This run uses the ASAP7 PDK with modified .lib files. The gates' delay, capacitance and power values were changed, so the results differ from those of the original ASAP7. The other PDK files (.lef, .gds, wire RC) are unchanged.

## config.mk

```make
export PLATFORM = asap7
export DESIGN_NAME = phys_reg_free_list_ckpt
export DESIGN_NICKNAME = d
export VERILOG_FILES = /design/src/rtl/core_types_pkg.sv /design/src/rtl/ckpt_column_alloc.sv /design/src/rtl/phys_reg_free_list_ckpt.sv
export SDC_FILE = /design/constraint.sdc
export NUM_CORES = 1
export LEC_CHECK = 0
export ABC_AREA = 0
export BC_NLDM_LIB_FILES = /design/modified/asap7sc7p5t_AO_RVT_FF_nldm_211120.lib /design/modified/asap7sc7p5t_INVBUF_RVT_FF_nldm_220122.lib /design/modified/asap7sc7p5t_OA_RVT_FF_nldm_211120.lib /design/modified/asap7sc7p5t_SIMPLE_RVT_FF_nldm_211120.lib /design/modified/asap7sc7p5t_SEQ_RVT_FF_nldm_220123.lib
export BUFFER_PORTS_ARGS = -buffer_cell BUFx4_ASAP7_75t_R
export CAP_MARGIN = 15
export CELL_PAD_IN_SITES_DETAIL_PLACEMENT = 1
export CELL_PAD_IN_SITES_GLOBAL_PLACEMENT = 1
export CORE_ASPECT_RATIO = 1.1
export CORE_MARGIN = 1
export CORE_UTILIZATION = 51
export CORNER = BC
export DETAILED_ROUTE_END_ITERATION = 8
export GPL_TIMING_DRIVEN = 1
export PLACE_DENSITY = 0.83
export REMOVE_ABC_BUFFERS = 1
export SYNTH_ARGS = -nofsm -noshare
export SYNTH_HDL_FRONTEND = slang
export SYNTH_SLANG_ARGS = --single-unit
```

## constraint.sdc

```tcl
# times in ps, capacitances in fF
create_clock -name clk -period 399 [get_ports clk]
set_input_delay 79.8 -clock clk [delete_from_list [all_inputs] [get_ports clk]]
set_output_delay 79.8 -clock clk [all_outputs]
set_load 1 [all_outputs]
```

## src/rtl/core_types_pkg.sv

```systemverilog
// Shared core types: free-list, checkpoint and register-tag widths.
// Default sizes for the rename free list and the checkpoint columns live here
// so the free list and the map table agree on tag and column widths.
package core_types_pkg;

    localparam int FL_DEPTH     = 64;  // free list storage entries (power of two)
    localparam int TAG_WIDTH    = 6;   // physical register tag width
    localparam int NUM_COLS     = 4;   // checkpoint columns (power of two)
    localparam int INIT_FREE    = 32;  // physical minus architectural registers
    localparam int FL_PTR_WIDTH = $clog2(FL_DEPTH) + 1;
    localparam int COL_WIDTH    = $clog2(NUM_COLS);

    typedef logic [TAG_WIDTH-1:0]    phys_reg_tag_t;
    typedef logic [COL_WIDTH-1:0]    checkpoint_column_t;
    // Free list pointer: index bits plus one wrap bit for full/empty detection.
    typedef logic [FL_PTR_WIDTH-1:0] free_list_ptr_t;

endpackage

```

## src/rtl/ckpt_column_alloc.sv

```systemverilog
// Checkpoint column allocator: circular allocation of checkpoint columns with
// oldest-first release and restore-to-column rollback. Holds only pointers, so
// the map table can reuse it alongside its own per-column storage.
module ckpt_column_alloc #(
    parameter  int NUM_COLS = core_types_pkg::NUM_COLS,
    localparam int COL_W    = $clog2(NUM_COLS)
) (
    input  logic             clk,
    input  logic             rst,
    input  logic             save_valid,
    input  logic             restore_valid,
    input  logic [COL_W-1:0] restore_column,
    input  logic             clear_valid,
    input  logic [COL_W-1:0] clear_column,
    output logic             save_ready,
    output logic [COL_W-1:0] save_column,
    output logic             save_fire,
    output logic             clear_error
);

    logic [COL_W-1:0] alloc_reg, alloc_next;
    logic [COL_W-1:0] oldest_reg, oldest_next;
    logic [COL_W:0]   num_reg, num_next;
    logic             clear_hit;
    logic             clear_ok;

    assign save_ready  = num_reg < (COL_W+1)'(NUM_COLS);
    assign save_column = alloc_reg;
    // A restore rewinds allocation, so a same-cycle save is dropped.
    assign save_fire   = save_valid && save_ready && !restore_valid;
    // Restore wins when both target the same column; the clear is then moot.
    assign clear_hit   = clear_valid && !(restore_valid && (restore_column == clear_column));
    assign clear_ok    = clear_hit && (num_reg != '0) && (clear_column == oldest_reg);
    assign clear_error = clear_hit && !clear_ok;

    // Next-state for the allocation window [oldest, oldest+num).
    always_comb begin
        alloc_next  = alloc_reg;
        oldest_next = oldest_reg;
        num_next    = num_reg;
        if (restore_valid) begin
            // Drop the restored column and everything younger than it.
            alloc_next = restore_column;
            num_next   = {1'b0, restore_column - oldest_reg};
        end else if (save_fire) begin
            alloc_next = alloc_reg + 1'b1;
            num_next   = num_reg + 1'b1;
        end
        if (clear_ok) begin
            oldest_next = oldest_reg + 1'b1;
            num_next    = num_next - 1'b1;
        end
    end

    // Allocation pointer registers.
    always_ff @(posedge clk) begin
        if (rst) begin
            alloc_reg  <= '0;
            oldest_reg <= '0;
            num_reg    <= '0;
        end else begin
            alloc_reg  <= alloc_next;
            oldest_reg <= oldest_next;
            num_reg    <= num_next;
        end
    end

endmodule

```

## src/rtl/phys_reg_free_list_ckpt.sv

```systemverilog
// Physical register free list with branch checkpoints.
// Circular tag buffer; head is checkpointed per branch column and rolled back
// on a mispredict, tail (commit side) is never rolled back.
// Optional feature macro FREE_LIST_BYPASS_EN: when the list is empty, an
// incoming enq_tag is forwarded straight to deq_tag.
module phys_reg_free_list_ckpt #(
    parameter  int FL_DEPTH  = core_types_pkg::FL_DEPTH,
    parameter  int TAG_WIDTH = core_types_pkg::TAG_WIDTH,
    parameter  int NUM_COLS  = core_types_pkg::NUM_COLS,
    parameter  int INIT_FREE = core_types_pkg::INIT_FREE,
    localparam int IDX_W     = $clog2(FL_DEPTH),
    localparam int PTR_W     = IDX_W + 1,
    localparam int COL_W     = $clog2(NUM_COLS)
) (
    input  logic                 clk,
    input  logic                 rst,
    input  logic                 deq_ready,
    output logic                 deq_valid,
    output logic [TAG_WIDTH-1:0] deq_tag,
    input  logic                 enq_valid,
    input  logic [TAG_WIDTH-1:0] enq_tag,
    input  logic                 save_valid,
    output logic                 save_ready,
    output logic [COL_W-1:0]     save_column,
    input  logic                 restore_valid,
    input  logic [COL_W-1:0]     restore_column,
    input  logic                 clear_valid,
    input  logic [COL_W-1:0]     clear_column,
    output logic [PTR_W-1:0]     count,
    output logic                 overflow
);

    logic [TAG_WIDTH-1:0] mem_reg [FL_DEPTH];
    logic [PTR_W-1:0]     ckpt_head_reg [NUM_COLS];
    logic [PTR_W-1:0]     head_reg, head_next, head_after_deq;
    logic [PTR_W-1:0]     tail_reg, tail_next;
    logic                 overflow_reg;
    logic                 empty, full, bypass;
    logic                 deq_pop, bypass_take, enq_write, enq_drop;
    logic                 save_fire, clear_error;

    assign empty = (head_reg == tail_reg);
    assign full  = (head_reg[IDX_W] != tail_reg[IDX_W]) &&
                   (head_reg[IDX_W-1:0] == tail_reg[IDX_W-1:0]);

`ifdef FREE_LIST_BYPASS_EN
    assign bypass = empty && enq_valid;
`else
    assign bypass = 1'b0;
`endif

    assign deq_valid = !empty || bypass;
    assign deq_tag   = bypass ? enq_tag : mem_reg[head_reg[IDX_W-1:0]];

    // A restore overrides rename-side activity; commit-side enqueue still lands.
    assign deq_pop     = !empty && deq_ready && !restore_valid;
    assign bypass_take = bypass && deq_ready && !restore_valid;
    assign enq_write   = enq_valid && !full && !bypass_take;
    assign enq_drop    = enq_valid && full;

    assign head_after_deq = head_reg + PTR_W'(deq_pop);
    assign head_next      = restore_valid ? ckpt_head_reg[restore_column] : head_after_deq;
    assign tail_next      = tail_reg + PTR_W'(enq_write);
    assign count          = tail_reg - head_reg;
    assign overflow       = overflow_reg;

    ckpt_column_alloc #(
        .NUM_COLS (NUM_COLS)
    ) u_col_alloc (
        .clk            (clk),
        .rst            (rst),
        .save_valid     (save_valid),
        .restore_valid  (restore_valid),
        .restore_column (restore_column),
        .clear_valid    (clear_valid),
        .clear_column   (clear_column),
        .save_ready     (save_ready),
        .save_column    (save_column),
        .save_fire      (save_fire),
        .clear_error    (clear_error)
    );

    // Tag storage: preloaded with the initially free tags, written at tail.
    always_ff @(posedge clk) begin
        if (rst) begin
            for (int i = 0; i < FL_DEPTH; i++) begin
                mem_reg[i] <= (i < INIT_FREE) ? TAG_WIDTH'(FL_DEPTH - INIT_FREE + i) : '0;
            end
        end else if (enq_write) begin
            mem_reg[tail_reg[IDX_W-1:0]] <= enq_tag;
        end
    end

    // Checkpointed head per column, captured after this cycle's dequeue.
    always_ff @(posedge clk) begin
        if (rst) begin
            for (int c = 0; c < NUM_COLS; c++) begin
                ckpt_head_reg[c] <= '0;
            end
        end else if (save_fire) begin
            ckpt_head_reg[save_column] <= head_after_deq;
        end
    end

    // Head/tail pointers and the sticky error flag.
    always_ff @(posedge clk) begin
        if (rst) begin
            head_reg     <= '0;
            tail_reg     <= PTR_W'(INIT_FREE);
            overflow_reg <= 1'b0;
        end else begin
            head_reg <= head_next;
            tail_reg <= tail_next;
            if (enq_drop || clear_error) begin
                overflow_reg <= 1'b1;
            end
        end
    end

endmodule

```

## asap7_excerpts/config.mk

```make
# Excerpt of asap7/config.mk
# The design's config.mk overrides what is set with ?=.
export DONT_USE_CELLS          = *x1p*_ASAP7* *xp*_ASAP7*
export DONT_USE_CELLS          += SDF* ICG*
export PLACE_DENSITY ?= 0.60
export MIN_ROUTING_LAYER       ?= M2
export MIN_CLK_ROUTING_LAYER   ?= M4
export MAX_ROUTING_LAYER       ?= M7
```

## asap7_excerpts/tech.lef

```lef
# Excerpt of asap7/lef/asap7_tech_1x_201209.lef
LAYER M2
  TYPE ROUTING ;
  DIRECTION HORIZONTAL ;
  WIDTH 0.018 ;
  PITCH 0.045 0.036 ;
END M2
LAYER M3
  TYPE ROUTING ;
  DIRECTION VERTICAL ;
  PITCH 0.036 ;
  WIDTH 0.018 ;
END M3
LAYER M4
  TYPE ROUTING ;
  DIRECTION HORIZONTAL ;
  PITCH 0.048 ;
  WIDTH 0.024 ;
END M4
LAYER M5
  TYPE ROUTING ;
  DIRECTION VERTICAL ;
  PITCH 0.048 ;
  WIDTH 0.024 ;
END M5
LAYER M6
  TYPE ROUTING ;
  DIRECTION HORIZONTAL ;
  PITCH 0.064 ;
  WIDTH 0.032 ;
END M6
LAYER M7
  TYPE ROUTING ;
  DIRECTION VERTICAL ;
  PITCH 0.064 ;
  WIDTH 0.032 ;
  TYPE ROUTING ;
  DIRECTION VERTICAL ;
END M7
# Excerpt of asap7/lef/asap7sc7p5t_28_R_1x_220121a.lef
SITE asap7sc7p5t
  CLASS CORE ;
  SIZE 0.054 BY 0.270 ;
END asap7sc7p5t
```

## asap7_excerpts/setRC.tcl

```tcl
# Excerpt of asap7/setRC.tcl
# kohm/um and fF/um, for estimates until the routed wires are extracted.
set_layer_rc -layer M2 -resistance 4.62311E-02 -capacitance 1.84542E-01
set_layer_rc -layer M3 -resistance 3.63251E-02 -capacitance 1.53955E-01
set_layer_rc -layer M4 -resistance 2.03083E-02 -capacitance 1.89434E-01
set_layer_rc -layer M5 -resistance 1.93005E-02 -capacitance 1.71593E-01
set_layer_rc -layer M6 -resistance 1.18619E-02 -capacitance 1.76146E-01
set_layer_rc -layer M7 -resistance 1.25311E-02 -capacitance 1.47030E-01
set_wire_rc -signal -resistance 3.23151E-02 -capacitance 1.73323E-01
set_wire_rc -clock -resistance 5.13971E-02 -capacitance 1.44549E-01
```

## asap7_excerpts/modified/cells.lib

```liberty
/* modified .lib (not the original values) */
/* An excerpt, not the whole library; the values are the modified ones that the flow read. Cells:
   for some kinds of gate, the type with the most total area after synthesis of run 1. Some cells of
   the worst setup path after layout of run 1 are included. Delay tables are given for some arcs of
   that path, cut to the rows and columns near its slews and loads. Of an arc's conditions, only
   those that set its delay on the path are kept. Further tables are examples, with their first few
   index points only. All files have the units and conditions of the first. Other cells, attributes
   and tables are omitted. */
/* /design/modified/asap7sc7p5t_AO_RVT_FF_nldm_211120.lib (modified) */
library (asap7sc7p5t_AO_RVT_FF_nldm_211120) {
  delay_model : table_lookup;
  capacitive_load_unit (1,ff);
  leakage_power_unit : "1pW";
  time_unit : "1ps";
  voltage_unit : "1V";
  nom_voltage : 0.77;
  lu_table_template (delay_template_7x7_x1) {
    variable_1 : input_net_transition;
    variable_2 : total_output_net_capacitance;
  }
  cell (AO21x1_ASAP7_75t_R) {
    area : 0.08748;
    leakage_power () {
      value : 95.9577;
    }
    pin (Y) {
      direction : output;
      function : "(A1 * A2) + (B)";
      timing () {
        related_pin : "A1";
        timing_sense : positive_unate;
        timing_type : combinational;
        cell_rise (delay_template_7x7_x1) {
          index_1 ("5, 10, 20");
          index_2 ("0.72, 1.44, 2.88");
          values ( \
            "7.87552, 9.32838, 11.9307", \
            "8.43629, 9.89152, 12.4904", \
            "9.36474, 10.8466, 13.4731" \
          );
        }
      }
    }
    pin (A1) {
      direction : input;
      capacitance : 0.551807;
      rise_capacitance : 0.551807;
      fall_capacitance : 0.544321;
    }
    pin (A2) {
      direction : input;
      capacitance : 0.564414;
      rise_capacitance : 0.564414;
      fall_capacitance : 0.564261;
    }
    pin (B) {
      direction : input;
      capacitance : 0.564672;
      rise_capacitance : 0.557868;
      fall_capacitance : 0.564672;
    }
  }
}
/* /design/modified/asap7sc7p5t_INVBUF_RVT_FF_nldm_220122.lib (modified) */
library (asap7sc7p5t_INVBUF_RVT_FF_nldm_211120) {
  lu_table_template (delay_template_7x7_x1) {
    variable_1 : input_net_transition;
    variable_2 : total_output_net_capacitance;
  }
  cell (BUFx2_ASAP7_75t_R) {
    area : 0.0729;
    leakage_power () {
      value : 70.4527;
    }
    pin (Y) {
      direction : output;
      function : "A";
    }
    pin (A) {
      direction : input;
      capacitance : 0.490486;
      rise_capacitance : 0.490486;
      fall_capacitance : 0.4902;
    }
  }
  cell (BUFx4_ASAP7_75t_R) {
    area : 0.10206;
    pin (Y) {
      direction : output;
      function : "A";
      timing () {
        related_pin : "A";
        timing_sense : positive_unate;
        timing_type : combinational;
        cell_fall (delay_template_7x7_x1) {
          index_1 ("5, 10, 20");
          index_2 ("2.88, 5.76, 11.52");
          values ( \
            "20.4631, 23.2334, 27.8328", \
            "22.0891, 24.9102, 29.5262", \
            "25.8354, 28.64, 33.254" \
          );
        }
      }
    }
    pin (A) {
      direction : input;
      capacitance : 0.494671;
      rise_capacitance : 0.494671;
      fall_capacitance : 0.494266;
    }
  }
  cell (INVx1_ASAP7_75t_R) {
    area : 0.04374;
    leakage_power () {
      value : 42.7272;
    }
    pin (Y) {
      direction : output;
      function : "!A";
      timing () {
        related_pin : "A";
        timing_sense : negative_unate;
        timing_type : combinational;
        cell_rise (delay_template_7x7_x1) {
          index_1 ("5, 10");
          index_2 ("0.72, 1.44, 2.88");
          values ( \
            "3.80956, 5.2581, 8.09456", \
            "4.89367, 6.49158, 9.31527" \
          );
        }
      }
    }
    pin (A) {
      direction : input;
      capacitance : 0.594833;
      rise_capacitance : 0.5948;
      fall_capacitance : 0.594833;
    }
  }
}
/* /design/modified/asap7sc7p5t_OA_RVT_FF_nldm_211120.lib (modified) */
library (asap7sc7p5t_OA_RVT_FF_nldm_211120) {
  lu_table_template (delay_template_7x7_x1) {
    variable_1 : input_net_transition;
    variable_2 : total_output_net_capacitance;
  }
  power_lut_template (power_template_7x7_x1) {
    variable_1 : input_transition_time;
    variable_2 : total_output_net_capacitance;
  }
  cell (OA211x2_ASAP7_75t_R) {
    area : 0.11664;
    pin (Y) {
      direction : output;
      function : "(A1 * B * C) + (A2 * B * C)";
      timing () {
        related_pin : "B";
        timing_sense : positive_unate;
        timing_type : combinational;
        when : "(A1 * A2 * C)";
        cell_fall (delay_template_7x7_x1) {
          index_1 ("20, 40");
          index_2 ("1.44, 2.88, 5.76");
          values ( \
            "36.9443, 40.4575, 46.0517", \
            "45.4356, 48.9094, 54.4969" \
          );
        }
      }
    }
    pin (A1) {
      direction : input;
      capacitance : 0.508696;
      rise_capacitance : 0.504441;
      fall_capacitance : 0.508696;
    }
    pin (A2) {
      direction : input;
      capacitance : 0.536194;
      rise_capacitance : 0.535863;
      fall_capacitance : 0.536194;
    }
    pin (B) {
      direction : input;
      capacitance : 0.410796;
      rise_capacitance : 0.410796;
      fall_capacitance : 0.404474;
    }
    pin (C) {
      direction : input;
      capacitance : 0.420425;
      rise_capacitance : 0.420425;
      fall_capacitance : 0.412793;
    }
  }
  cell (OAI21x1_ASAP7_75t_R) {
    area : 0.11664;
    leakage_power () {
      value : 77.8384;
    }
    pin (Y) {
      direction : output;
      function : "(!A1 * !A2) + (!B)";
      internal_power () {
        related_pin : "B";
        when : "(!A1 * A2)";
        rise_power (power_template_7x7_x1) {
          index_1 ("5, 10, 20");
          index_2 ("0.72, 1.44");
          values ( \
            "0.277965, 0.28334", \
            "0.271526, 0.274769", \
            "0.271603, 0.274064" \
          );
        }
      }
    }
    pin (A1) {
      direction : input;
      capacitance : 1.16486;
      rise_capacitance : 1.16486;
      fall_capacitance : 1.15142;
    }
    pin (A2) {
      direction : input;
      capacitance : 1.01418;
      rise_capacitance : 1.01295;
      fall_capacitance : 1.01418;
    }
    pin (B) {
      direction : input;
      capacitance : 1.29616;
      rise_capacitance : 1.29557;
      fall_capacitance : 1.29616;
    }
  }
}
/* /design/modified/asap7sc7p5t_SIMPLE_RVT_FF_nldm_211120.lib (modified) */
library (asap7sc7p5t_SIMPLE_RVT_FF_nldm_250407) {
  lu_table_template (delay_template_7x7) {
    variable_1 : input_net_transition;
    variable_2 : total_output_net_capacitance;
  }
  power_lut_template (power_template_7x7) {
    variable_1 : input_transition_time;
    variable_2 : total_output_net_capacitance;
  }
  cell (AND3x1_ASAP7_75t_R) {
    area : 0.08748;
    cell_leakage_power : 50.2962;
    leakage_power () {
      value : 50.2962;
    }
    pin (Y) {
      direction : output;
      function : "(A * B * C)";
    }
    pin (A) {
      direction : input;
      capacitance : 0.607589;
      rise_capacitance : 0.606752;
      fall_capacitance : 0.607589;
    }
    pin (B) {
      direction : input;
      capacitance : 0.569576;
      rise_capacitance : 0.569576;
      fall_capacitance : 0.559187;
    }
    pin (C) {
      direction : input;
      capacitance : 0.600238;
      rise_capacitance : 0.600238;
      fall_capacitance : 0.589135;
    }
  }
  cell (AND5x1_ASAP7_75t_R) {
    area : 0.11664;
    pin (Y) {
      direction : output;
      function : "(A * B * C * D * E)";
      timing () {
        related_pin : "B";
        timing_sense : positive_unate;
        timing_type : combinational;
        cell_fall (delay_template_7x7) {
          index_1 ("5, 10, 20");
          index_2 ("5.76, 11.52, 23.04");
          values ( \
            "20.4795, 30.9194, 51.6794", \
            "21.8409, 32.2865, 53.05", \
            "24.3691, 34.813, 55.595" \
          );
        }
      }
    }
    pin (A) {
      direction : input;
      capacitance : 0.526176;
      rise_capacitance : 0.52444;
      fall_capacitance : 0.526176;
    }
    pin (B) {
      direction : input;
      capacitance : 0.484566;
      rise_capacitance : 0.484566;
      fall_capacitance : 0.475144;
    }
    pin (C) {
      direction : input;
      capacitance : 0.483252;
      rise_capacitance : 0.483252;
      fall_capacitance : 0.472991;
    }
    pin (D) {
      direction : input;
      capacitance : 0.482953;
      rise_capacitance : 0.482953;
      fall_capacitance : 0.472128;
    }
    pin (E) {
      direction : input;
      capacitance : 0.521177;
      rise_capacitance : 0.521177;
      fall_capacitance : 0.509544;
    }
  }
  cell (MAJx2_ASAP7_75t_R) {
    area : 0.13122;
    cell_leakage_power : 144.297;
    leakage_power () {
      value : 144.297;
    }
    pin (Y) {
      direction : output;
      function : "(A * B) + (A * C) + (B * C)";
      timing () {
        related_pin : "A";
        timing_sense : positive_unate;
        timing_type : combinational;
        cell_rise (delay_template_7x7) {
          index_1 ("5, 10");
          index_2 ("1.44, 2.88");
          values ( \
            "15.0712, 17.4029", \
            "16.3811, 18.7092" \
          );
        }
      }
    }
    pin (A) {
      direction : input;
      capacitance : 0.640286;
      rise_capacitance : 0.640286;
      fall_capacitance : 0.63999;
    }
    pin (B) {
      direction : input;
      capacitance : 1.21318;
      rise_capacitance : 1.20246;
      fall_capacitance : 1.21318;
    }
    pin (C) {
      direction : input;
      capacitance : 1.04475;
      rise_capacitance : 1.04227;
      fall_capacitance : 1.04475;
    }
  }
  cell (NAND2x1_ASAP7_75t_R) {
    area : 0.08748;
    cell_leakage_power : 51.116;
    leakage_power () {
      value : 51.116;
    }
    pin (Y) {
      direction : output;
      function : "(!A) + (!B)";
      timing () {
        related_pin : "A";
        timing_sense : negative_unate;
        timing_type : combinational;
        cell_rise (delay_template_7x7) {
          index_1 ("5, 10");
          index_2 ("0.72, 1.44");
          values ( \
            "5.89375, 7.41547", \
            "7.13942, 8.67023" \
          );
        }
      }
    }
    pin (A) {
      direction : input;
      capacitance : 0.981872;
      rise_capacitance : 0.981872;
      fall_capacitance : 0.951232;
    }
    pin (B) {
      direction : input;
      capacitance : 0.9833;
      rise_capacitance : 0.981835;
      fall_capacitance : 0.9833;
    }
  }
  cell (NOR2x2_ASAP7_75t_R) {
    area : 0.1458;
    pin (Y) {
      direction : output;
      function : "(!A * !B)";
      timing () {
        related_pin : "A";
        timing_sense : negative_unate;
        timing_type : combinational;
        cell_fall (delay_template_7x7) {
          index_1 ("20, 40, 80");
          index_2 ("5.76, 11.52");
          values ( \
            "13.3414, 18.7589", \
            "17.2435, 23.6926", \
            "22.48, 30.9373" \
          );
        }
      }
    }
    pin (A) {
      direction : input;
      capacitance : 1.77098;
      rise_capacitance : 1.71258;
      fall_capacitance : 1.77098;
    }
    pin (B) {
      direction : input;
      capacitance : 1.87033;
      rise_capacitance : 1.87033;
      fall_capacitance : 1.86678;
    }
  }
  cell (NOR3x1_ASAP7_75t_R) {
    area : 0.16038;
    cell_leakage_power : 48.9716;
    leakage_power () {
      value : 48.9716;
    }
    pin (Y) {
      direction : output;
      function : "(!A * !B * !C)";
    }
    pin (A) {
      direction : input;
      capacitance : 1.20559;
      rise_capacitance : 1.20559;
      fall_capacitance : 1.20164;
    }
    pin (B) {
      direction : input;
      capacitance : 1.17305;
      rise_capacitance : 1.13166;
      fall_capacitance : 1.17305;
    }
    pin (C) {
      direction : input;
      capacitance : 1.14005;
      rise_capacitance : 1.09416;
      fall_capacitance : 1.14005;
    }
  }
  cell (OR3x1_ASAP7_75t_R) {
    area : 0.08748;
    cell_leakage_power : 104.114;
    leakage_power () {
      value : 104.114;
    }
    pin (Y) {
      direction : output;
      function : "(A) + (B) + (C)";
      timing () {
        related_pin : "C";
        timing_sense : positive_unate;
        timing_type : combinational;
        cell_fall (delay_template_7x7) {
          index_1 ("10, 20");
          index_2 ("0.72, 1.44");
          values ( \
            "19.6009, 22.0387", \
            "21.2184, 23.645" \
          );
        }
      }
      internal_power () {
        related_pin : "C";
        rise_power (power_template_7x7) {
          index_1 ("5, 10, 20");
          index_2 ("0.72, 1.44");
          values ( \
            "0.219316, 0.226493", \
            "0.213856, 0.219563", \
            "0.208734, 0.213838" \
          );
        }
      }
    }
    pin (A) {
      direction : input;
      capacitance : 0.62101;
      rise_capacitance : 0.62101;
      fall_capacitance : 0.619844;
    }
    pin (B) {
      direction : input;
      capacitance : 0.582528;
      rise_capacitance : 0.571387;
      fall_capacitance : 0.582528;
    }
    pin (C) {
      direction : input;
      capacitance : 0.613955;
      rise_capacitance : 0.601505;
      fall_capacitance : 0.613955;
    }
  }
  cell (XNOR2x2_ASAP7_75t_R) {
    area : 0.16038;
    cell_leakage_power : 104.968;
    leakage_power () {
      value : 104.968;
    }
    pin (Y) {
      direction : output;
      function : "(A * B) + (!A * !B)";
      timing () {
        related_pin : "A";
        timing_sense : non_unate;
        timing_type : combinational;
        cell_rise (delay_template_7x7) {
          index_1 ("5, 10, 20");
          index_2 ("1.44, 2.88, 5.76");
          values ( \
            "23.8456, 26.4531, 31.1345", \
            "25.1743, 27.788, 32.4647", \
            "27.4998, 30.1102, 34.799" \
          );
        }
      }
    }
    pin (A) {
      direction : input;
      capacitance : 1.13635;
      rise_capacitance : 1.12962;
      fall_capacitance : 1.13635;
    }
    pin (B) {
      direction : input;
      capacitance : 1.06506;
      rise_capacitance : 1.06506;
      fall_capacitance : 0.964128;
    }
  }
}
/* /design/modified/asap7sc7p5t_SEQ_RVT_FF_nldm_220123.lib (modified) */
library (asap7sc7p5t_SEQ_RVT_FF_nldm_220123) {
  lu_table_template (delay_template_7x7) {
    variable_1 : input_net_transition;
    variable_2 : total_output_net_capacitance;
  }
  power_lut_template (passive_power_template_7x1) {
    variable_1 : input_transition_time;
  }
  cell (DFFHQNx1_ASAP7_75t_R) {
    area : 0.2916;
    leakage_power () {
      value : 174.81;
    }
    pin (QN) {
      direction : output;
      function : "IQN";
    }
    pin (CLK) {
      direction : input;
      capacitance : 0.563771;
      rise_capacitance : 0.558845;
      fall_capacitance : 0.563771;
      internal_power () {
        when : "(!D * !QN)";
        fall_power (passive_power_template_7x1) {
          index_1 ("5, 10");
          values ( \
            "0.59125, 0.586477" \
          );
        }
      }
    }
    pin (D) {
      direction : input;
      capacitance : 0.671058;
      rise_capacitance : 0.671058;
      fall_capacitance : 0.668796;
    }
    ff (IQN,IQNN) {
      clocked_on : "CLK";
      next_state : "!D";
    }
  }
  cell (DFFHQNx3_ASAP7_75t_R) {
    area : 0.32076;
    pin (QN) {
      direction : output;
      function : "IQN";
      timing () {
        related_pin : "CLK";
        timing_sense : non_unate;
        timing_type : rising_edge;
        cell_rise (delay_template_7x7) {
          index_1 ("20, 40, 80");
          index_2 ("5.76, 11.52");
          values ( \
            "45.154, 51.6492", \
            "48.1706, 54.6678", \
            "52.0527, 58.5498" \
          );
        }
      }
    }
    pin (CLK) {
      direction : input;
      capacitance : 0.563948;
      rise_capacitance : 0.559453;
      fall_capacitance : 0.563948;
    }
    pin (D) {
      direction : input;
      capacitance : 0.671372;
      rise_capacitance : 0.671372;
      fall_capacitance : 0.669077;
    }
    ff (IQN,IQNN) {
      clocked_on : "CLK";
      next_state : "!D";
    }
  }
}
```

(results with the modified .lib)
# Use of the excerpt's cells after synthesis of run 1
# synth_cell_usage
cell_type,n,total_area_um2
DFFHQNx1,434,126.554
OR3x1,265,23.182
OAI21x1,185,21.578
OA211x2,172,20.062
NAND2x1,185,16.184
AO21x1,165,14.434
BUFx2,186,13.559
AND3x1,118,10.323
INVx1,231,10.104
NOR3x1,40,6.415
XNOR2x2,17,2.726
MAJx2,6,0.787
AND5x1,4,0.467
types not in the excerpt (29),549,59.618
total,2557,325.994

# Cell delays on the worst setup path of the routed design of run 1
# Extracted parasitics: loads include the wires, and delays are computed at the effective capacitance, not at the whole load.
# layout_path_start
kind,register to output
launch_clk_at_ps,81.9
# layout_path_arcs
cell_type,arc,edges,input_wire_delay_ps,in_slew_ps,fanout,load_cap_fF,cell_delay_ps,t_out_ps
DFFHQNx3,CLK->QN,rise->rise,0.0,23.8,6,10.50,50.4,132.4
BUFx6f,A->Y,rise->rise,0.5,31.5,6,11.70,21.8,154.7
NOR2x2,A->Y,rise->fall,3.8,21.6,7,7.98,15.4,173.9
BUFx12f,A->Y,fall->fall,0.6,21.5,16,15.12,19.0,193.6
OA211x2,B->Y,fall->fall,8.0,28.2,1,0.68,38.6,240.2
OR5x1,E->Y,fall->fall,0.1,11.3,1,0.85,31.4,271.6
AND5x1,B->Y,fall->fall,0.1,11.9,1,2.20,15.7,287.4
OR3x1,C->Y,fall->fall,0.6,11.8,1,1.36,21.9,309.9
BUFx4,A->Y,fall->fall,0.3,11.3,1,1.20,20.9,331.1
# layout_path_end
t_arrival_ps,331.2
t_required_ps,319.2
slack_ps,-12.0

(results with the modified .lib)
==> impl_metrics.yaml, run 1 <==
pwr:
  netSwitchingPower_uw: 951
  p_clk_share_pct: 42.3
  relative_contribution_of_sequential_cells_to_total_power_pct: 43.3
  intPower_mw: 2.17
  irDropWorstVdd_mv: 3.69
  cellLeakagePower_nw: 241
  power-per-cell-area_nw_per_um2: 9160
  report.power.total_mw: 3.12
  combinational_cell_fraction_of_total_power_pct: 14.4
  swShare_pct: 30.4
final_layout:
  largest_register_ffs: 384
  antenna_cells_inserted: 0
  layout.nets: 2502
  nFillCells: 4166
  drive_gt1_share_pct: 27.1
  final_area_um2: 341
  ff_latch_area_um2: 127
  area.growth.synth_to_final_pct: 4.63
  multi_input_comb_area_um2: 171
yosys:
  yosys-top-cells-area: "DFFHQNx1_ASAP7_75t_R, OR3x1_ASAP7_75t_R, OAI21x1_ASAP7_75t_R, OA211x2_ASAP7_75t_R, OA21x2_ASAP7_75t_R"
  synth-compound-area-share_pct: 27.6
  unique_masters_post_synth: 42
  synthArstFlopShare_pct: 0
  postSynthCellCount: 2557
  synth.most_common_cell: "DFFHQNx1_ASAP7_75t_R"
  synthTopCellsByCount: "DFFHQNx1_ASAP7_75t_R, OR3x1_ASAP7_75t_R, INVx1_ASAP7_75t_R"
  synth-warning-count: 1
  post_synth_instance_area_um2: 326
  avgSynthCellArea_um2: 0.127
  synthesized_area_fraction_occupied_by_adder_cells_pct: 0.367
  synth_seq_area_share_pct: 38.8
  yosys.area_share.xor_xnor_pct: 1.50
  main_combinational_cell_family_by_area_after_synthesis: "compound AO/OA/AOI/OAI gates"
  synth_top_cell_by_area: "DFFHQNx1_ASAP7_75t_R"
  synth_top_area_share_pct: 38.8
  synth.ff_latch_count: 434
  ys.flop_type: "DFFHQNx1_ASAP7_75t_R"
  synth_simple_gate_area_share_pct: 23.0
floorplanning:
  die_w_um: 26.1
  placementRows: 97
  boundaryPins: 35
  floorplan.initialDensity_pct: 51.8
  die-height_um: 28.5
  fp.dieArea_um2: 744
  core_area_um2: 629
global_routing:
  first_global_vias: 22231
  wire_length_of_the_first_global_routing_pass_um: 13600
  groute.usage.overall_pct: 14.7
  global_route.overflow_total: 0
  pin_count_of_the_biggest_net_entering_global_routing: 52
worst_setup_path:
  r2r_slack_ps: 88
  timing.critical_path.from_type: "register"
  critPathKind: "reg -> out"
  worst_ep_required_time_ps: 319
  signal_arrival_time_at_the_worst_endpoint_ps: 331
  endpoint_kind: "output port"
  critical_path_peak_fanout: 16
placed_design:
  post_place_instance_area_um2: 323
  dp_hpwl_um: 6160
  finalWeightedCongestion: 0.623
  i_o_buffers: 34
clock_network:
  clock_tree_from_tritoncts: "done"
  skew_pair_late_insertion_delay_ps: 82
  clock_sinks: 434
  cts_buffers: 27
  cts.htree.levels: 1
  cts_max_path_buffers: 3
  path_clk_slew_ps: 24
  root_buffer: "BUFx8_ASAP7_75t_R"
  post_cts_hold_buffer_count: 0
timing:
  timing.final.hold_violations: 0
  final-max-slew-violation-count: 0
  tightestPinTransition_ps: 157
  hold-worst-slack_ps: 31.7
  setup_viol: 5
  post-route-worst-setup-slack_ps: -12.0
  finalCriticalPeriod_ps: 411
  max_slew_margin_pct: 50.8
  finalClockSkew_ps: 9.72
  rsz0062_at_grt: "true"
  final_min_period_over_clock_period_pct: 103
  timing.fmax_mhz: 2430
detailed_routing:
  viasPerCell: 9.28
  wl_m2_um: 3180
  wl_um: 9600
  detail-route-antenna-nets: 0
  average_detailed_routed_wire_length_per_instance_um: 3.56
  detail_route.first_pass.iterations: 4
  remaining_drc_errors: 0
  vias: 25044
  drt_iter0_drc: 618
  m4_wirelength_um: 1300
  wl_m3_um: 4860
outcome:
  violations_in_the_final_reports: "negative setup slack"
  outcome: "complete, but fails checks"
hold_path:
  kind_of_path_behind_the_tightest_hold_check: "in -> reg"
flow_run:
  max_cap_violations: 0
==> kinds of logic after synthesis <==
family | Yosys count
compound gates | 819
xor+xnor | 30
fa+ha+maj | 8
buf+inv | 463
flops | 434
simple gates | 803
==> placed cells by master, fill, tap and decap left out, types with 16 or more instances in the layout <==
cell                  netlist  final
AND2x2_ASAP7_75t_R         63     59
AND3x1_ASAP7_75t_R        118    118
AND4x1_ASAP7_75t_R         26     26
AO21x1_ASAP7_75t_R        165    165
AO32x1_ASAP7_75t_R         24     24
AOI21x1_ASAP7_75t_R        44     44
BUFx12f_ASAP7_75t_R         0     16
BUFx16f_ASAP7_75t_R         0     25
BUFx3_ASAP7_75t_R          30     53
BUFx4_ASAP7_75t_R           0     35
BUFx6f_ASAP7_75t_R         14     25
DFFHQNx1_ASAP7_75t_R      434    431
INVx1_ASAP7_75t_R         231    229
NAND2x1_ASAP7_75t_R       185    185
NOR2x1_ASAP7_75t_R         30     28
NOR3x1_ASAP7_75t_R         40     40
OA211x2_ASAP7_75t_R       172    172
OA21x2_ASAP7_75t_R        183    183
OAI21x1_ASAP7_75t_R       185    185
OR2x2_ASAP7_75t_R          20     20
OR3x1_ASAP7_75t_R         265    265
OR4x1_ASAP7_75t_R          37     37
XNOR2x2_ASAP7_75t_R        17     17
==> critical path, stage by stage (launching register included) <==
cell and delay, ps:
DFFHQNx3_ASAP7_75t_R 50, BUFx6f_ASAP7_75t_R 22, NOR2x2_ASAP7_75t_R 15, BUFx12f_ASAP7_75t_R 19, OA211x2_ASAP7_75t_R 39, OR5x1_ASAP7_75t_R 31
AND5x1_ASAP7_75t_R 16, OR3x1_ASAP7_75t_R 22, BUFx4_ASAP7_75t_R 21
==> final timing paths <==
check                               startpoint                                end  cells after the start
setup / recovery        head_reg[1]$_SDFF_PP0_                         deq_tag[4]                      8
hold / removal                      save_valid  u_col_alloc.num_reg[2]$_SDFF_PP0_                      4
setup reg to reg        head_reg[0]$_SDFF_PP0_        mem_reg[6][5]$_SDFFCE_PN1P_                      8
hold reg to reg   mem_reg[34][5]$_SDFFCE_PN0P_       mem_reg[34][5]$_SDFFCE_PN0P_                      2
==> per-layer routing <==
layer / vias up / part of all wire, % / track usage [%]
M1: 8777 / - / -
M2: 14054 / 33 / 33.3
M3: 2011 / 51 / 31.2
M4: 196 / 14 / 3.80
M5: 4 / 2.5 / 2.32
M6: 2 / 0.11 / 0.452
M7: - / 0.13 / 0.488
==> power by group through the flow <==
stage               sequential [mW]  combinational [mW]  clock, mW
floorplan                      1.43               0.254          0
global placement               1.40               0.392          0
detailed placement             1.40               0.395          0
CTS                            1.36               0.424       1.32
global route                   1.35               0.459       1.36
finish                         1.35               0.449       1.32
==> what timing repair did <==
item,CTS,global route
gates cloned,2,7
endpoints found under the setup margin,8,8
setup buffers,17,18
gates resized for setup,49,34
pin swaps,8,21
==> area by class of cell <==
cell class,instances,share of cell area (%)
Clock buffer,35,2.71
Inverter,231,3.00
Timing Repair Buffer,129,4.79
Sequential cell,434,37.1
Clock inverter,15,0.513
Multi-Input combinational cell,1660,50.2
Tap cell,194,1.66
==> stage by stage <==
step | TNS [ps] | util [%] | instances | setup WS, ps
global route | -24.8 | 54.2 | 2698 | -7.38
finish | -28.1 | 54.2 | 2698 | -12.0
global placement | 0 | 51.2 | 2606 | 52.3
detailed placement | 0 | 51.2 | 2607 | 48.3
CTS | -3.27 | 53.7 | 2676 | -2.50
floorplan | -47628 | - | 2325 | -375
No activity file was read; power rests on OpenSTA's default activity.
==> run 2, diff against run 1 <==
--- a/config.mk
+++ b/config.mk
@@ -17,7 +17,7 @@
 export CORNER = BC
 export DETAILED_ROUTE_END_ITERATION = 8
 export GPL_TIMING_DRIVEN = 1
-export PLACE_DENSITY = 0.83
+export PLACE_DENSITY_LB_ADDON = 0.15
 export REMOVE_ABC_BUFFERS = 1
 export SYNTH_ARGS = -nofsm -noshare
 export SYNTH_HDL_FRONTEND = slang
==> constraint.sdc (replaced) <==
# times in ps, capacitances in fF
create_clock -name clk -period 420 [get_ports clk]
set_input_delay 84 -clock clk [delete_from_list [all_inputs] [get_ports clk]]
set_output_delay 84 -clock clk [all_outputs]
set_load 1 [all_outputs]
(results with the modified .lib)
==> run 2 against run 1 <==
The run now ends clean. Register-to-register slack better by 11 ps. Die area is the same. Wire length grew 2.3%. Clock power is 6% lower. Worst setup slack improved by 15 ps. Count of clock-buffer cells in the layout grew 1. Sequential share of layout area up 0.35 points. Combinational power fell by 7.8%. Cell count is 0.85% lower. Cell area shrank 0.93%. Worst hold slack better by 2.9 ps. Critical endpoint is now deq_tag[2].
==> impl_metrics.yaml, run 2 (synthesized netlist as in run 1, its figures left out) <==
timing:
  max_slew_margin_pct: 57.8
  finalClockSkew_ps: 8.37
  tightestPinTransition_ps: 135
  timing.final.hold_violations: 0
  hold-worst-slack_ps: 34.5
  final_min_period_over_clock_period_pct: 99.2
  setup_viol: 0
  totalNegativeSetupSlack_ps: 0
  finalCriticalPeriod_ps: 417
  final-max-slew-violation-count: 0
  timing.fmax_mhz: 2400
worst_setup_path:
  timing.critical_path.from_type: "register"
  worst_ep_required_time_ps: 336
  cp-startpoint: "head_reg[1]$_SDFF_PP0_"
  signal_arrival_time_at_the_worst_endpoint_ps: 333
  r2r-start: "head_reg[3]$_SDFF_PP0_"
  critPathKind: "reg -> out"
  endpoint_kind: "output port"
  critical_path_peak_fanout: 35
final_layout:
  ff_latch_area_um2: 127
  nFillCells: 4189
  multi_input_comb_area_um2: 171
  most_frequent_cells_in_the_layout: "DFFHQNx1_ASAP7_75t_R, OR3x1_ASAP7_75t_R, INVx1_ASAP7_75t_R"
  layout.cells.most_common: "DFFHQNx1_ASAP7_75t_R"
  largest_register_ffs: 384
  layout.nets: 2480
  post-route-util_pct: 53.7
  antenna_cells_inserted: 0
  drive_gt1_share_pct: 26.4
  area.growth.synth_to_final_pct: 3.66
detailed_routing:
  detail-route-antenna-nets: 0
  wl_um: 9820
  average_detailed_routed_wire_length_per_instance_um: 3.67
  remaining_drc_errors: 0
  vias: 25182
  detail_route.first_pass.iterations: 7
  drt_iter0_drc: 700
  viasPerCell: 9.41
floorplanning:
  floorplan.initialDensity_pct: 51.8
  die_w_um: 26.1
  boundaryPins: 35
  placementRows: 97
  fp.dieArea_um2: 744
  die-height_um: 28.5
  core_area_um2: 629
clock_network:
  cts.htree.levels: 1
  clock_tree_from_tritoncts: "done"
  clock_sinks: 434
  skew_pair_late_insertion_delay_ps: 80
  post_cts_hold_buffer_count: 0
  path_clk_slew_ps: 17
  cts_max_path_buffers: 3
  root_buffer: "BUFx8_ASAP7_75t_R"
  cts_buffers: 27
global_routing:
  wire_length_of_the_first_global_routing_pass_um: 13700
  groute.usage.overall_pct: 15.0
  first_global_vias: 21738
  pin_count_of_the_biggest_net_entering_global_routing: 68
  global_route.overflow_total: 0
flow_run:
  max_cap_violations: 0
pwr:
  irDropWorstVdd_mv: 3.32
  power-per-cell-area_nw_per_um2: 8690
  cellLeakagePower_nw: 237
outcome:
  outcome: "complete, no violations"
placed_design:
  finalWeightedCongestion: 0.614
  i_o_buffers: 34
  dp_hpwl_um: 6210
hold_path:
  kind_of_path_behind_the_tightest_hold_check: "reg -> reg"
  hold_path_startpoint: "mem_reg[62][0]$_SDFFCE_PN0P_"
## run 2: changes by cell type in the layout (fill, tap and decap cells not counted), sizes merged
cell     previous run  this run
CKINVDC             1         2
INV               245       242
BUF               164       143
## run 2: critical path, cell delays in order (launching register included)
cell and delay (ps):
DFFHQNx3_ASAP7_75t_R 49, BUFx6f_ASAP7_75t_R 21, BUFx12f_ASAP7_75t_R 17, OA211x2_ASAP7_75t_R 48, OA21x2_ASAP7_75t_R 22, OR4x1_ASAP7_75t_R 27
AO21x1_ASAP7_75t_R 12, AO32x1_ASAP7_75t_R 16, BUFx4_ASAP7_75t_R 21
## run 2: what timing repair did
action / in CTS / in global routing
pin swaps: 2 / 16
resized for setup: 6 / 42
setup endpoints to repair: 7 / 8
setup buffers: 4 / 19
gates cloned: 0 / 5
## run 2: worst paths after layout
kind                             endpoint  slack (ps)  cells after the start
min reg2reg  mem_reg[62][0]$_SDFFCE_PN0P_          35                      2
max reg2reg   mem_reg[0][5]$_SDFFCE_PN1P_          99                      7
max                            deq_tag[2]           3                      8
min          mem_reg[62][0]$_SDFFCE_PN0P_          35                      2
## run 2: cell type report
class | count | area share, %
tap | 194 | 1.67
clock inverter | 13 | 0.488
clock buffer | 36 | 2.74
inverter | 231 | 3.01
multi-input combinational | 1660 | 50.7
sequential | 434 | 37.5
timing repair buffer | 107 | 3.95
## run 2: power breakdown
group          switching [mW]  internal (mW)  total [mW]
clock                   0.624          0.613        1.24
sequential             0.0153           1.27        1.29
combinational           0.252          0.162       0.414
total                   0.891           2.05        2.94
## run 2: per-stage QoR
stage          total power, mW  instance area [µm²]  setup WS (ps)  cells
6_report                  2.94                  338           3.37   2675
5_1_grt                   2.99                  338         -0.455   2675
4_1_cts                   2.90                  334          0.266   2651
3_5_place_dp              1.71                  322           49.5   2598
3_3_place_gp              1.70                  321           51.2   2596
2_1_floorplan             1.60                  308           -358   2325
## run 2: routing by layer
metal,track usage [%],routed length [µm]
M2,35.4,3520
M3,31.9,4960
M4,2.95,1130
M5,2.28,204
M6,0,4
M7,0,0
==> run 3, diff against run 2 <==
--- a/config.mk
+++ b/config.mk
@@ -5,13 +5,11 @@
 export SDC_FILE = /design/constraint.sdc
 export NUM_CORES = 1
 export LEC_CHECK = 0
-export ABC_AREA = 0
 export BC_NLDM_LIB_FILES = /design/modified/asap7sc7p5t_AO_RVT_FF_nldm_211120.lib /design/modified/asap7sc7p5t_INVBUF_RVT_FF_nldm_220122.lib /design/modified/asap7sc7p5t_OA_RVT_FF_nldm_211120.lib /design/modified/asap7sc7p5t_SIMPLE_RVT_FF_nldm_211120.lib /design/modified/asap7sc7p5t_SEQ_RVT_FF_nldm_220123.lib
 export BUFFER_PORTS_ARGS = -buffer_cell BUFx4_ASAP7_75t_R
 export CAP_MARGIN = 15
 export CELL_PAD_IN_SITES_DETAIL_PLACEMENT = 1
 export CELL_PAD_IN_SITES_GLOBAL_PLACEMENT = 1
-export CORE_ASPECT_RATIO = 1.1
 export CORE_MARGIN = 1
 export CORE_UTILIZATION = 51
 export CORNER = BC
@@ -19,6 +17,7 @@
 export GPL_TIMING_DRIVEN = 1
 export PLACE_DENSITY_LB_ADDON = 0.15
 export REMOVE_ABC_BUFFERS = 1
+export SETUP_SLACK_MARGIN = 40.0
 export SYNTH_ARGS = -nofsm -noshare
 export SYNTH_HDL_FRONTEND = slang
 export SYNTH_SLANG_ARGS = --single-unit
(results with the modified .lib)
==> run 3 against run 2 <==
Non-clock buffer count is 32 higher. First-iteration DRC count is 3.1% lower. Global-route usage is 0.31 points higher. Sequential power hardly changed. Critical endpoint is now deq_tag[0]. Largest power group unchanged. Highest routed layer is now M5.
==> impl_metrics.yaml, run 3 (synthesized netlist as in run 1, its figures left out) <==
final_layout:
  antenna_cells_inserted: 0
  nFillCells: 4235
  post-route-util_pct: 54.7
  post_layout_nonfiller_instances: 2748
  most_frequent_cells_in_the_layout: "DFFHQNx1_ASAP7_75t_R, OR3x1_ASAP7_75t_R, INVx1_ASAP7_75t_R"
  drive_gt1_share_pct: 27.4
  layout.nets: 2514
  layout.cells.most_common: "DFFHQNx1_ASAP7_75t_R"
  area.growth.synth_to_final_pct: 6.16
  largest_register_ffs: 384
detailed_routing:
  detail-route-antenna-nets: 0
  viasPerCell: 9.20
  average_detailed_routed_wire_length_per_instance_um: 3.61
  vias: 25279
  detail_route.first_pass.iterations: 4
  wl_um: 9910
  drt_iter0_drc: 678
  remaining_drc_errors: 0
pwr:
  relative_contribution_of_sequential_cells_to_total_power_pct: 42.6
  cellLeakagePower_nw: 245
  p_clk_share_pct: 42.4
  intPower_mw: 2.11
  swShare_pct: 30.2
  power-per-cell-area_nw_per_um2: 8720
  combinational_cell_fraction_of_total_power_pct: 15.0
  netSwitchingPower_uw: 912
  irDropWorstVdd_mv: 4.16
clock_network:
  clock_tree_from_tritoncts: "done"
  clock_sinks: 434
  cts.htree.levels: 1
  cts_max_path_buffers: 3
  root_buffer: "BUFx8_ASAP7_75t_R"
  post_cts_hold_buffer_count: 0
  cts_buffers: 28
  skew_pair_late_insertion_delay_ps: 83
  path_clk_slew_ps: 16
worst_setup_path:
  r2r-start: "head_reg[1]$_SDFF_PP0_"
  endpoint_kind: "output port"
  cp-startpoint: "head_reg[0]$_SDFF_PP0_"
  worst_ep_required_time_ps: 336
  critical_path_peak_fanout: 7
  crit_path_frequent_cell: "OA211x2_ASAP7_75t_R"
  critPathKind: "reg -> out"
  timing.critical_path.from_type: "register"
  cp_cell_sequence: "BUFx6f, BUFx12f, NAND2x1, OA211x2, OA211x2, OR5x1, OA211x2, BUFx6f"
  signal_arrival_time_at_the_worst_endpoint_ps: 327
  cp_slowest_stage_delay_ps: 45
  cpMaxStageDelayCell: "DFFHQNx3_ASAP7_75t_R"
placed_design:
  finalWeightedCongestion: 0.602
  i_o_buffers: 34
  dp_hpwl_um: 6210
  placed_cells: 2642
  detailedPlace.worstSlack_ps: 62.0
timing:
  final_min_period_over_clock_period_pct: 97.8
  timing.final.hold_violations: 0
  finalCriticalPeriod_ps: 411
  timing.fmax_mhz: 2440
  totalNegativeSetupSlack_ps: 0
  hold-worst-slack_ps: 31.8
  setup_viol: 0
  post-route-worst-setup-slack_ps: 9.41
  tightestPinTransition_ps: 171
  final-max-slew-violation-count: 0
  finalClockSkew_ps: 9.97
  rsz0062_at_grt: "true"
  max_slew_margin_pct: 46.7
floorplanning:
  die_w_um: 27.3
  fp.dieArea_um2: 744
  die-height_um: 27.3
  core_area_um2: 633
  floorplan.initialDensity_pct: 51.5
  boundaryPins: 35
  placementRows: 93
outcome:
  outcome: "complete, no violations"
global_routing:
  wire_length_of_the_first_global_routing_pass_um: 13900
  groute.usage.overall_pct: 15.3
  first_global_vias: 22104
  pin_count_of_the_biggest_net_entering_global_routing: 54
  global_route.overflow_total: 0
flow_run:
  max_cap_violations: 0
hold_path:
  hold_path_startpoint: "save_valid"
  kind_of_path_behind_the_tightest_hold_check: "in -> reg"
[run 3: cell type report]
class                      count  area [µm²]  area share [%]
clock buffer                  35        9.62            2.78
clock inverter                15        1.82           0.527
inverter                     231        10.2            2.96
multi-input combinational   1660         171            49.5
sequential                   434         127            36.6
tap                          233        6.79            1.96
timing repair buffer         139        19.5            5.65
timing repair inverter         1      0.0875          0.0253
[run 3: path summary, 6_finish.rpt]
kind                                        to  slack (ps)  cells after the start
max                                 deq_tag[0]           9                      8
min          u_col_alloc.num_reg[2]$_SDFF_PP0_          32                      4
max reg2reg        mem_reg[6][5]$_SDFFCE_PN1P_         109                      8
min reg2reg       mem_reg[62][0]$_SDFFCE_PN0P_          35                      2
[run 3: routing by layer]
metal,global-route usage [%],wire length (µm),vias up
M1,-,-,8801
M2,36.4,3590,14396
M3,32.0,4850,1861
M4,3.14,1180,221
M5,2.58,291,0
M6,0,0,0
M7,0,0,-
[run 3: repair_timing]
| item | 4_1_cts | 5_1_grt |
|---|---|---|
| setup endpoints to repair | 10 | 10 |
| setup buffers | 14 | 26 |
| gates cloned | 5 | 10 |
| resized for setup | 49 | 66 |
| pin swaps | 5 | 23 |
[run 3: power groups by stage]
stage / clock network, mW / registers, mW / logic (mW)
floorplan: 0 / 1.36 / 0.241
global placement: 0 / 1.33 / 0.376
detailed placement: 0 / 1.33 / 0.380
CTS: 1.28 / 1.29 / 0.406
global route: 1.32 / 1.29 / 0.465
finish: 1.28 / 1.29 / 0.453
[run 3: critical path, delay by kind of cell, from the launching register on]
| kind | cells | cell delay [ps] |
|---|---|---|
| simple gates | 2 | 41 |
| compound gates | 3 | 105 |
| buf+inv | 3 | 46 |
| flops | 1 | 45 |
[run 3: metrics by stage]
stage | instance area [µm²] | power (mW)
global route | 346 | 3.07
detailed placement | 323 | 1.71
global placement | 323 | 1.71
finish | 346 | 3.02
floorplan | 308 | 1.60
CTS | 339 | 2.97
